==> src/rtl/arcino_prefetch_ctrl_if.sv <==
// Instruction-memory request bus and fetch-FIFO push port for the prefetch controller.
// master = controller side, slave = memory / FIFO side.
interface arcino_prefetch_ctrl_if;
   logic        instr_req_o;
   logic [31:0] instr_addr_o;
   logic        instr_gnt_i;
   logic        instr_rvalid_i;
   logic [31:0] instr_rdata_i;

   logic        fifo_valid_o;
   logic [31:0] fifo_addr_o;
   logic [31:0] fifo_rdata_o;
   logic        fifo_ready_i;
   logic        fifo_clear_o;

   modport master (
      output instr_req_o, instr_addr_o,
      input  instr_gnt_i, instr_rvalid_i, instr_rdata_i,
      output fifo_valid_o, fifo_addr_o, fifo_rdata_o, fifo_clear_o,
      input  fifo_ready_i
   );

   modport slave (
      input  instr_req_o, instr_addr_o,
      output instr_gnt_i, instr_rvalid_i, instr_rdata_i,
      input  fifo_valid_o, fifo_addr_o, fifo_rdata_o, fifo_clear_o,
      output fifo_ready_i
   );
endinterface

==> src/rtl/arcino_prefetch_ctrl.sv <==
// Instruction prefetch controller: one outstanding req/gnt/rvalid transaction,
// zero-latency push of returned words into the fetch FIFO, branch redirect with abort.
module arcino_prefetch_ctrl #(
   parameter logic [31:0] RESET_FETCH_ADDR = 32'h0000_0000
) (
   input  logic                          clk_i,
   input  logic                          rst_i,
   input  logic                          req_i,
   input  logic                          branch_i,
   input  logic [31:0]                   branch_addr_i,
   output logic                          busy_o,
   arcino_prefetch_ctrl_if.master        bus
);

   typedef enum logic [1:0] {
      IDLE         = 2'd0,
      WAIT_GNT     = 2'd1,
      WAIT_RVALID  = 2'd2,
      WAIT_ABORTED = 2'd3
   } state_e;

   state_e      state_q, state_d;
   logic [31:0] fetch_addr_q, fetch_addr_d;
   logic [31:0] addr_q, addr_d;
   logic [31:0] tgt_q, tgt_d;
   logic        abort_q, abort_d;

   logic        issue;
   logic        req;
   logic        gnt;
   logic        push;
   logic [31:0] branch_tgt;
   logic        unused_baddr0;

   assign unused_baddr0 = branch_addr_i[0];
   assign branch_tgt    = {branch_addr_i[31:1], 1'b0};
   assign issue         = req_i & bus.fifo_ready_i & ~branch_i;

   always_ff @(posedge clk_i or posedge rst_i) begin
      if (rst_i) begin
         state_q      <= IDLE;
         fetch_addr_q <= {RESET_FETCH_ADDR[31:2], 2'b00};
         addr_q       <= '0;
         tgt_q        <= '0;
         abort_q      <= 1'b0;
      end else begin
         state_q      <= state_d;
         fetch_addr_q <= fetch_addr_d;
         addr_q       <= addr_d;
         tgt_q        <= tgt_d;
         abort_q      <= abort_d;
      end
   end

   always_comb begin
      state_d      = state_q;
      fetch_addr_d = fetch_addr_q;
      addr_d       = addr_q;
      tgt_d        = tgt_q;
      abort_d      = abort_q;
      req          = 1'b0;
      push         = 1'b0;

      case (state_q)
         IDLE: begin
            req = issue;
         end
         WAIT_GNT: begin
            req = 1'b1;
         end
         WAIT_RVALID: begin
            req  = issue & bus.instr_rvalid_i;
            push = bus.instr_rvalid_i & ~branch_i;
            if (bus.instr_rvalid_i)
               state_d = IDLE;
            else if (branch_i)
               state_d = WAIT_ABORTED;
         end
         WAIT_ABORTED: begin
            req = issue & bus.instr_rvalid_i;
            if (bus.instr_rvalid_i)
               state_d = IDLE;
         end
         default: state_d = IDLE;
      endcase

      gnt = req & bus.instr_gnt_i;

      // A request issued back-to-back with a response overrides the return to IDLE.
      if (req) begin
         if (gnt)
            state_d = (abort_q | branch_i) ? WAIT_ABORTED : WAIT_RVALID;
         else
            state_d = WAIT_GNT;
      end

      if (gnt) begin
         addr_d       = fetch_addr_q;
         abort_d      = 1'b0;
         fetch_addr_d = abort_q ? tgt_q : {fetch_addr_q[31:2] + 30'h1, 2'b00};
      end

      // instr_addr_o is held while a request waits for grant, so the target is
      // parked in tgt_q and applied when that request is finally granted.
      if (branch_i) begin
         if ((state_q == WAIT_GNT) && !gnt) begin
            tgt_d   = branch_tgt;
            abort_d = 1'b1;
         end else begin
            fetch_addr_d = branch_tgt;
         end
      end
   end

   assign bus.instr_req_o  = req;
   assign bus.instr_addr_o = {fetch_addr_q[31:2], 2'b00};
   assign bus.fifo_valid_o = push;
   // Address/data are zeroed when not pushing so the push port is quiet in reset and idle.
   assign bus.fifo_addr_o  = push ? addr_q : 32'h0;
   assign bus.fifo_rdata_o = push ? bus.instr_rdata_i : 32'h0;
   assign bus.fifo_clear_o = branch_i;
   assign busy_o           = (state_q != IDLE);

   a_rvalid_expected: assert property (@(posedge clk_i) disable iff (rst_i)
      bus.instr_rvalid_i |-> ((state_q == WAIT_RVALID) || (state_q == WAIT_ABORTED)));

   a_push_has_room: assert property (@(posedge clk_i) disable iff (rst_i)
      bus.fifo_valid_o |-> (bus.fifo_ready_i || (state_q == WAIT_RVALID)));

endmodule

==> src/flat_wrapper.sv <==
// flat-port wrapper written by rule: the top's interface ports become plain ports
module arcino_prefetch_ctrl_flat 
#(
   parameter logic [31:0] RESET_FETCH_ADDR = 32'h0000_0000
)
  (clk_i, rst_i, req_i, branch_i, branch_addr_i, busy_o, bus_instr_req_o, bus_instr_addr_o, bus_instr_gnt_i, bus_instr_rvalid_i, bus_instr_rdata_i, bus_fifo_valid_o, bus_fifo_addr_o, bus_fifo_rdata_o, bus_fifo_clear_o, bus_fifo_ready_i);
  arcino_prefetch_ctrl_if bus_i ();
  input  logic clk_i;
  input  logic rst_i;
  input  logic req_i;
  input  logic branch_i;
  input  logic [31:0] branch_addr_i;
  output logic busy_o;
  output wire logic [$bits(bus_i.instr_req_o)-1:0] bus_instr_req_o;
  output wire logic [$bits(bus_i.instr_addr_o)-1:0] bus_instr_addr_o;
  input wire logic [$bits(bus_i.instr_gnt_i)-1:0] bus_instr_gnt_i;
  input wire logic [$bits(bus_i.instr_rvalid_i)-1:0] bus_instr_rvalid_i;
  input wire logic [$bits(bus_i.instr_rdata_i)-1:0] bus_instr_rdata_i;
  output wire logic [$bits(bus_i.fifo_valid_o)-1:0] bus_fifo_valid_o;
  output wire logic [$bits(bus_i.fifo_addr_o)-1:0] bus_fifo_addr_o;
  output wire logic [$bits(bus_i.fifo_rdata_o)-1:0] bus_fifo_rdata_o;
  output wire logic [$bits(bus_i.fifo_clear_o)-1:0] bus_fifo_clear_o;
  input wire logic [$bits(bus_i.fifo_ready_i)-1:0] bus_fifo_ready_i;
  assign bus_instr_req_o = bus_i.instr_req_o;
  assign bus_instr_addr_o = bus_i.instr_addr_o;
  assign bus_i.instr_gnt_i = bus_instr_gnt_i;
  assign bus_i.instr_rvalid_i = bus_instr_rvalid_i;
  assign bus_i.instr_rdata_i = bus_instr_rdata_i;
  assign bus_fifo_valid_o = bus_i.fifo_valid_o;
  assign bus_fifo_addr_o = bus_i.fifo_addr_o;
  assign bus_fifo_rdata_o = bus_i.fifo_rdata_o;
  assign bus_fifo_clear_o = bus_i.fifo_clear_o;
  assign bus_i.fifo_ready_i = bus_fifo_ready_i;
  arcino_prefetch_ctrl #(.RESET_FETCH_ADDR(RESET_FETCH_ADDR)) u_core (.clk_i(clk_i), .rst_i(rst_i), .req_i(req_i), .branch_i(branch_i), .branch_addr_i(branch_addr_i), .busy_o(busy_o), .bus(bus_i));
endmodule
==> config.mk <==
export PLATFORM = ihp-sg13g2
export DESIGN_NAME = arcino_prefetch_ctrl_flat
export DESIGN_NICKNAME = d
export VERILOG_FILES = /design/src/rtl/arcino_prefetch_ctrl_if.sv /design/src/rtl/arcino_prefetch_ctrl.sv /design/src/flat_wrapper.sv
export SDC_FILE = /design/constraint.sdc
export NUM_CORES = 1
export LEC_CHECK = 0
export BUFFER_PORTS_ARGS = -buffer_cell sg13g2_buf_2
export CORE_MARGIN = 20
export CORE_UTILIZATION = 54
export DETAILED_ROUTE_END_ITERATION = 10
export HOLD_SLACK_MARGIN = 0.15
export PLACE_DENSITY = 0.92
export REMOVE_ABC_BUFFERS = 1
export SLEW_MARGIN = 10
export SYNTH_ARGS = -nofsm -noshare
export SYNTH_HDL_FRONTEND = slang
export SYNTH_SLANG_ARGS = --single-unit
export TNS_END_PERCENT = 100
==> constraint.sdc <==
create_clock -name clk_i -period 2.5 [get_ports clk_i]
set_clock_uncertainty 0.05 [all_clocks]
set_input_delay 0.125 -clock clk_i [delete_from_list [all_inputs] [get_ports clk_i]]
set_output_delay 0.125 -clock clk_i [all_outputs]
set_load 0.01 [all_outputs]
# Word level (Yosys, flattened, before mapping)
# Index checks and enable logic that the tools add are counted.
[op_classes] mux=18 shifts=0 bitwise_logic=7 n_div=0 order_cmp=0 eq_ne=5 add_sub_neg=1 n_mul=0 n_reduce_logical=8
[op_table] operator="32-bit 2-to-1 mux" count=6
[op_table] operator="30-bit by 1-bit adder with 30-bit output, second input constant" count=1
[op_table] operator="2-bit 2-to-1 mux" count=5
[op_table] operator="1-bit bitwise AND" count=5
[op_table] operator="1-bit 2-to-1 mux" count=5
[op_table] operator="2-bit equality test, second input constant" count=2
[op_table] operator="4-bit inequality test, second input constant" count=1
[op_table] operator="2-bit one-hot mux with 2 select lines" count=1
[op_table] operator="3-bit inequality test, second input constant" count=1
[op_table] operator="1-bit one-hot mux with 3 select lines" count=1
[op_table] operator="3-bit AND reduction" count=1
[op_table] operator="3-bit nonzero test" count=1
[op_table] operator="2-bit by 1-bit equality test with 1-bit output, second input constant" count=1
[op_table] operator="2-bit zero test" count=1
[op_table] operator="2-bit AND reduction" count=1
[op_table] operator="2-bit nonzero test" count=1
[op_table] operator="2-bit OR reduction" count=1
[op_table] operator="1-bit logical AND" count=1
[op_table] operator="1-bit zero test" count=1
[op_table] operator="1-bit NOT" count=1
[op_table] operator="1-bit bitwise OR" count=1
[word_totals] romBits=0 mem_count=0 elab_cells=44 ramBits=0 latch_bits=0 out_inout_bits=100 ff_bits=98

# Depth between registers and ports, before layout
# Gate-level depths: netlist of run 1.
[depth] depth_word=9 depth_mapped=10 mapped_depth_nobuf=5

# Worst setup path before layout of run 1
# OpenSTA, ideal clock, no wires.
[synth_timing] path_type="reg-to-reg" from="register u_core.fetch_addr_q[3]" to="register u_core.fetch_addr_q[18]" setup_ns=0.128 arrival_ns=1.100 n_path_buf=2 t_required_ns=2.322 path_slack_ns=1.222 synth_period_minus_slack_ns=1.278 path_stages_with_launch=8 path_cell_list="dfrbpq_1 buf_8 nand4_1 nor4_2 buf_8 nand4_1 xor2_1 o21ai_1"
[synth_between] elab_chain_cells=5
[synth_lines] element="start: declaration" line="arcino_prefetch_ctrl.sv:23" rtl="logic [31:0] fetch_addr_q, fetch_addr_d;"
[synth_lines] element="start signal: assignment" line="arcino_prefetch_ctrl.sv:42" rtl="fetch_addr_q <= {RESET_FETCH_ADDR[31:2], 2'b00};"
[synth_lines] element="start signal: assignment" line="arcino_prefetch_ctrl.sv:48" rtl="fetch_addr_q <= fetch_addr_d;"
[synth_lines] element="30-bit by 1-bit adder with 30-bit output *" line="arcino_prefetch_ctrl.sv:100" rtl="fetch_addr_d = abort_q ? tgt_q : {fetch_addr_q[31:2] + 30'h1, 2'b00};"
[synth_lines] element="32-bit 2-to-1 mux *" line="arcino_prefetch_ctrl.sv:100"
[synth_lines] element="32-bit 2-to-1 mux *" line="arcino_prefetch_ctrl.sv:97" rtl="if (gnt) begin"
[synth_lines] element="32-bit 2-to-1 mux" line="arcino_prefetch_ctrl.sv:106" rtl="if ((state_q == WAIT_GNT) && !gnt) begin"
[synth_lines] element="32-bit 2-to-1 mux *" line="arcino_prefetch_ctrl.sv:105" rtl="if (branch_i) begin"
[synth_lines] element="via u_core.fetch_addr_d[18]" line="arcino_prefetch_ctrl.sv:23"
# The timed path passes the listed nets; every way through them passes the cells marked *.
# A chain may end at the register's enable or synchronous reset.

# Worst setup path in the final report of run 1
[layout_timing] from="input port branch_i" to="register u_core.fetch_addr_q[6]"
[layout_between] elab_chain_cells=9
[layout_lines] element="start: declaration" line="flat_wrapper.sv:11" rtl="input logic branch_i;"
[layout_lines] element="1-bit NOT" line="arcino_prefetch_ctrl.sv:37" rtl="assign issue = req_i & bus.fifo_ready_i & ~branch_i;"
[layout_lines] element="1-bit bitwise AND" line="arcino_prefetch_ctrl.sv:37"
[layout_lines] element="1-bit bitwise AND" line="arcino_prefetch_ctrl.sv:72, arcino_prefetch_ctrl.sv:80"
[layout_lines] element="1-bit one-hot mux with 3 select lines" line="arcino_prefetch_ctrl.sv:64" rtl="case (state_q)"
[layout_lines] element="1-bit bitwise AND" line="arcino_prefetch_ctrl.sv:87" rtl="gnt = req & bus.instr_gnt_i;"
[layout_lines] element="1-bit zero test" line="arcino_prefetch_ctrl.sv:106"
[layout_lines] element="1-bit logical AND" line="arcino_prefetch_ctrl.sv:106"
[layout_lines] element="32-bit 2-to-1 mux" line="arcino_prefetch_ctrl.sv:106"
[layout_lines] element="32-bit 2-to-1 mux *" line="arcino_prefetch_ctrl.sv:105"
[layout_lines] element="via u_core.fetch_addr_d[6]" line="arcino_prefetch_ctrl.sv:23"
# Marked as above.

==> metrics.txt, run 1 <==
area leader, netlist=dfrbpq_1; initial core utilization=0.563; worst reg2reg endpoint=u_core.fetch_addr_q[31]; Max Slew Vio Count=0; fraction of layout cells with a size suffix above 1=0.226; Worst slew margin=0.779; H-tree levels=4; mux contribution to synthesized area=0.0887; number of diodes=0; Slowest-stage cell, CP=and3_1; endpoints failing hold=0; Post-CTS Resized=0; maximum clock path buffer count=2; first-pass GRT wire length=37700 um; Final Instance Area=12500 um^2; netlist area before placement=10200 um^2; status=finished with violations; Worst Tran Pin Value=0.554 ns; prevailing post-synth register cell=dfrbpq_1; Congestion Overflow GR=0; Max Cap Violations=0; P&R area growth vs syn=22.2%; Final period util=0.913; syn_area_per_cell=16.4 um^2; PwrDens=475 nW/um^2; Die Wd=178 um; post-synthesis compound-gate area fraction=0.122; Placement Cell Area=11400 um^2; crit path max fanout=8; max-fanout violation count=1; total power=5.94 mW; crit path time final=2.28 ns; Leak Pwr=450 nW; DRT Wirelength=25200 um; number of well taps=0; GRT Overall Usage=0.105; Core Box Area=18200 um^2; share of the yosys chip area belonging to registers=0.469; largest family of logic cells by synthesized area=simple AND/OR/NAND/NOR gates; Post-Synthesis Cells=622; Setup WS post-layout=0.218 ns; Final Net Count=900; clk sinks=98; Die Height=178 um; most frequent cell after synthesis=dfrbpq_1; r2r startpoint=u_core.fetch_addr_q[17]; CP max stage delay=0.39 ns; FF-to-FF path depth=6; drt pass-1 iters=5; IO Pins=171; Final setup viols=0; CP Class=input pin to flop; Vias=5412; Simple-Gate Fraction of Synth Area=0.211; initial DRC count=424; Crit path required time=2.67 ns; XOR/XNOR share of the synthesized area=0.00851; crit end category=flop; Ys Warns=1; Synth area leaders=dfrbpq_1 47%, mux2_1 8.9%, and2_1 7.4%; Fmax=0.438 GHz; VDD IR-drop max=4.74 mV; detailed-route wire length per cell=29.9 um; drt drc=0; cells along the critical path=dlygate4sd3_1, buf_2, nand3b_1, o21ai_1, and3_1, buf_1, a221oi_1, a21o_1, dlygate4sd3_1; failing checks=fanout limit; CP Launch Type=input pin; CTS tree=built; RSZ-0062 raised after global routing=no; worst setup path endpoint=u_core.fetch_addr_q[6]; WHS Path Cells=2; Worst Path Arrival=2.45 ns; Yosys reg bits=98; vias in the first global route=5224; Synth top area share=0.469; crit path from=branch_i; gp weighted congestion=0.570; r2r setup slk=0.51 ns; std cell rows=35; number of buffers added on ports=167; die area=31600 um^2; Tightest Hold Check Type=flop to flop; initial antenna violation count=0; Synth top cells by count=98 x dfrbpq_1, 83 x and2_1, 56 x buf_1, 50 x mux2_1, 48 x o21ai_1; synth unique cells=34; largest net degree at the start of global routing=17; Worst-path clk slew=0.04 ns; TritonCTS buffer count=17; worst skew pair latency=0.34 ns; via/cell ratio=6.44; Detail Route Antenna Nets=0; setup slack after placement=0.619 ns; Post-DP HPWL=19600 um; crit-path most repeated cell=dlygate4sd3_1; Root Driver=buf_4
==> power breakdown <==
group	switching (mW)	total (mW)	internal [mW]
clock network	0.399	0.900	0.500
logic	0.843	1.61	0.764
registers	0.375	3.44	3.06
==> state kept, by name (all words and copies together) (netlist names) <==
name                 cells
u_core.abort_q           1
u_core.addr_q           32
u_core.state_q           2
u_core.tgt_q            31
u_core.fetch_addr_q     32
==> cells in the final DEF, fill, tap and decap left out, types with 7 or more instances in the layout <==
cell type and instances:
nand2_1 45, nor2_1 13, nor4_1 8, buf_1 67
inv_1 44, nand4_1 15, nand3_1 22, a221oi_1 17
dfrbpq_1 98, mux2_1 50, buf_2 169, a21o_1 9
nand2b_1 7, and4_1 10, a21oi_1 21, o21ai_1 48
and3_1 7, a22oi_1 23, and2_1 83, dlygate4sd3_1 39
buf_8 16
==> cell type report <==
cell class,count,area (um^2)
multi-input combinational,405,4400
tie,2,14.5
sequential,98,4800
clock buffer,17,392
inverter,30,163
fill,827,5660
timing repair buffer,275,2660
clock inverter,14,76.2
==> routing by layer <==
layer / share of wire / wire length [um] / vias to the layer above / track usage
Metal2: 0.49 / 12400 / 2517 / 0.269
Metal3: 0.46 / 11500 / 257 / 0.163
Metal4: 0.049 / 1240 / 4 / 0.00101
Metal1: - / - / 2634 / -
Metal5: 0.00052 / 13 / - / 0
==> logic make-up (layout without fill, tap and decap cells) <==
| logic type | after synthesis | in the layout |
|---|---|---|
| simple gates | 230 | 230 |
| compound gates | 119 | 119 |
| buf+inv | 118 | 336 |
| flops | 98 | 98 |
| mux | 50 | 50 |
| xor+xnor | 6 | 6 |
| other cells | 1 | 2 |
==> how the worst min path moves through the flow <==
stage | from | end | slack (ns)
floorplan | branch_addr_i[11] | u_core.fetch_addr_q[11] | 0.17
global placement | u_core.fetch_addr_q[0] | u_core.fetch_addr_q[0] | 0.22
detailed placement | u_core.addr_q[22] | u_core.addr_q[22] | 0.23
CTS | u_core.addr_q[22] | u_core.addr_q[22] | 0.24
global route | u_core.addr_q[25] | u_core.addr_q[25] | 0.25
finish | u_core.addr_q[22] | u_core.addr_q[22] | 0.23
==> repair_timing <==
action / CTS / global route
hold buffers: 39 / 0
setup buffers: 0 / 0
hold endpoints to repair: 68 / 0
==> per-stage QoR <==
step                      std cells   util  setup TNS (ns)  hold slack, ns
after floorplan                 535      -          -34.50           0.171
after global placement          771  0.628               0           0.220
after detailed placement        771  0.628               0           0.226
after CTS                       841  0.689               0           0.236
after global routing            841  0.689               0           0.252
final                           841  0.689               0           0.235
==> worst max-delay path: cells and delay by family <==
family / cells / cell delay (ns)
buffers and inverters: 4 / 1.10
AOI/OAI and AO/OA: 3 / 0.63
and+or+nand+nor: 2 / 0.60
No activity file was read; power rests on OpenSTA's default activity.
==> inputs of run 2 (changes only) <==
--- a/config.mk
+++ b/config.mk
@@ -6,7 +6,6 @@
 export NUM_CORES = 1
 export LEC_CHECK = 0
 export BUFFER_PORTS_ARGS = -buffer_cell sg13g2_buf_2
-export CORE_MARGIN = 20
 export CORE_UTILIZATION = 54
 export DETAILED_ROUTE_END_ITERATION = 10
 export HOLD_SLACK_MARGIN = 0.15
==> constraint.sdc (replaced) <==
create_clock -name clk_i -period 2.5 [get_ports clk_i]
set_clock_uncertainty 0.05 [all_clocks]
set_input_delay 0 -clock clk_i [delete_from_list [all_inputs] [get_ports clk_i]]
set_output_delay 0 -clock clk_i [all_outputs]
set_load 0.01 [all_outputs]
==> metrics.txt, run 2 (synthesis results as in run 1) <==
Post-DP HPWL=19100 um (was 19600 um); Final period util=0.841 (was 0.913); IO Pins=171 (unchanged); Final Net Count=920 (was 900); Post-CTS Resized=0 (unchanged); Max Slew Vio Count=0 (unchanged); initial DRC count=419 (was 424); r2r setup slk=0.43 ns (was 0.51 ns); Vias=5649 (was 5412); biggest regs=u_core.addr_q: 32 flops, u_core.fetch_addr_q: 32 flops, u_core.tgt_q: 31 flops (unchanged); Max Cap Violations=0 (unchanged); worst reg2reg endpoint=u_core.fetch_addr_q[31] (unchanged); Final Instance Area=12800 um^2 (was 12500 um^2); Root Driver=buf_4 (unchanged); crit end category=flop (unchanged); Crit path required time=2.67 ns (about the same); Metal3 WL=11200 um (was 11500 um); CTS Hold Bufs=60 (was 39); number of diodes=0 (unchanged); Worst Tran Pin Value=0.770 ns (was 0.554 ns); r2r startpoint=u_core.fetch_addr_q[17] (unchanged); Fmax=0.476 GHz (was 0.438 GHz); Worst Path Arrival=2.27 ns (was 2.45 ns); largest net degree at the start of global routing=17 (unchanged); first-pass GRT wire length=39000 um (was 37700 um); Worst slew margin=0.693 (was 0.779); clk sinks=98 (unchanged); max-fanout violation count=1 (unchanged); Leak Pwr=472 nW (was 450 nW); CP Class=input pin to flop (unchanged); drt pass-1 iters=5 (unchanged); crit path time final=2.10 ns (was 2.28 ns); failing checks=fanout limit (unchanged); Placement Cell Area=11400 um^2 (unchanged); DRT Wirelength=25700 um (was 25200 um); endpoints failing hold=0 (unchanged); maximum clock path buffer count=2 (unchanged); PwrDens=468 nW/um^2 (was 475 nW/um^2); commonest non-fill, non-tap cell in the layout=buf_2 (unchanged); Tightest Hold Check Type=input pin to output pin (was flop to flop); gp weighted congestion=0.541 (was 0.570); TNS Setup=0 ns (unchanged); std cell rows=36 (was 35); via/cell ratio=6.56 (was 6.44); vias in the first global route=5525 (was 5224); detailed-route wire length per cell=29.9 um (about the same); CP Launch Type=input pin (unchanged); number of buffers added on ports=167 (unchanged); crit path max fanout=8 (unchanged); VDD IR-drop max=6.55 mV (was 4.74 mV); die area=29800 um^2 (was 31600 um^2); Final setup viols=0 (unchanged); Detail Route Antenna Nets=0 (unchanged); Hold EP=bus_fifo_rdata_o[17] (was u_core.addr_q[22]); P&R area growth vs syn=25.6% (was 22.2%); WHS Path Cells=3 (was 2); Congestion Overflow GR=0 (unchanged); Post-CTS Setup Repair Bufs=0 (unchanged); RSZ-0062 raised after global routing=no (unchanged); Worst-path clk slew=0.03 ns (was 0.04 ns); GRT Overall Usage=0.115 (was 0.105); CTS tree=built (unchanged); drt drc=0 (unchanged); fraction of layout cells with a size suffix above 1=0.225 (was 0.226); Metal4 WL post-DR=1610 um (was 1240 um); number of well taps=0 (unchanged); Die Height=173 um (was 178 um); Metal2 WL=12900 um (was 12400 um); Core Box Area=18700 um^2 (was 18200 um^2); initial antenna violation count=0 (unchanged); TritonCTS buffer count=17 (unchanged); H-tree levels=4 (unchanged); initial core utilization=0.548 (was 0.563); HP Start=bus_instr_rdata_i[17] (was u_core.addr_q[22]); Non-Filler Instances=861 (was 841); FF-to-FF path depth=6 (unchanged); Die Wd=173 um (was 178 um); most frequent cells in the layout=173 x buf_2, 98 x dfrbpq_1, 83 x and2_1, 62 x buf_1, 60 x dlygate4sd3_1 (was 169 x buf_2, 98 x dfrbpq_1, 83 x and2_1, 67 x buf_1, 50 x mux2_1); worst skew pair latency=0.34 ns (about the same); status=finished with violations (unchanged); placed cells=770 (was 771); worst hold slack=0.148 ns (was 0.235 ns)
-- run 2: cell types whose count changed in the layout (fill, tap and decap cells not counted) --
cell           change
dlygate4sd3_1     +21
buf_1              -5
buf_2              +4
-- run 2: worst max path at each step --
stage | slack, ns | start | depth (start not counted) | to
after floorplan | -0.41 | u_core.state_q[1] | 3 | bus_fifo_addr_o[0]
after detailed placement | 0.76 | branch_i | 9 | u_core.fetch_addr_q[17]
after global routing | 0.27 | branch_i | 11 | u_core.fetch_addr_q[1]
after CTS | 0.49 | branch_i | 11 | u_core.fetch_addr_q[1]
final | 0.40 | branch_i | 11 | u_core.fetch_addr_q[1]
after global placement | 0.80 | branch_i | 9 | u_core.fetch_addr_q[17]
-- run 2: area by class of cell --
class	instances	area [um^2]
clock inverters	14	76.2
inverters	30	163
fillers	818	5830
multi-input cells	405	4400
flip-flops and latches	98	4800
repair buffers	295	3000
tie cells	2	14.5
clock buffers	17	392
-- run 2: through the flow --
step / power, mW / setup slack [ns] / utilization
3_5_place_dp: 4.97 / 0.765 / 0.610
3_3_place_gp: 4.86 / 0.803 / 0.610
6_report: 6.02 / 0.397 / 0.688
4_1_cts: 5.99 / 0.494 / 0.688
2_1_floorplan: 4.31 / -0.412 / -
5_1_grt: 6.29 / 0.273 / 0.688
-- run 2: report_power, final --
group          internal (mW)  total [mW]  switching, mW
logic                  0.823        1.68          0.862
registers               3.06        3.42          0.362
clock network          0.500       0.908          0.408
-- run 2: metal layers --
layer   global-route usage  vias to the layer above  share of wire
Metal1                   -                     2678              -
Metal5                   0                        -         0.0018
Metal2               0.301                     2652           0.50
Metal4             0.00675                       12          0.063
Metal3               0.166                      307           0.43
-- run 2: critical path: stages --
cell	delay, ns
dlygate4sd3_1	0.36
buf_2	0.12
nand3b_1	0.24
o21ai_1	0.13
buf_1	0.17
nand3_1	0.30
buf_1	0.23
buf_1	0.15
nand3_1	0.06
nand3_1	0.10
dlygate4sd3_1	0.40
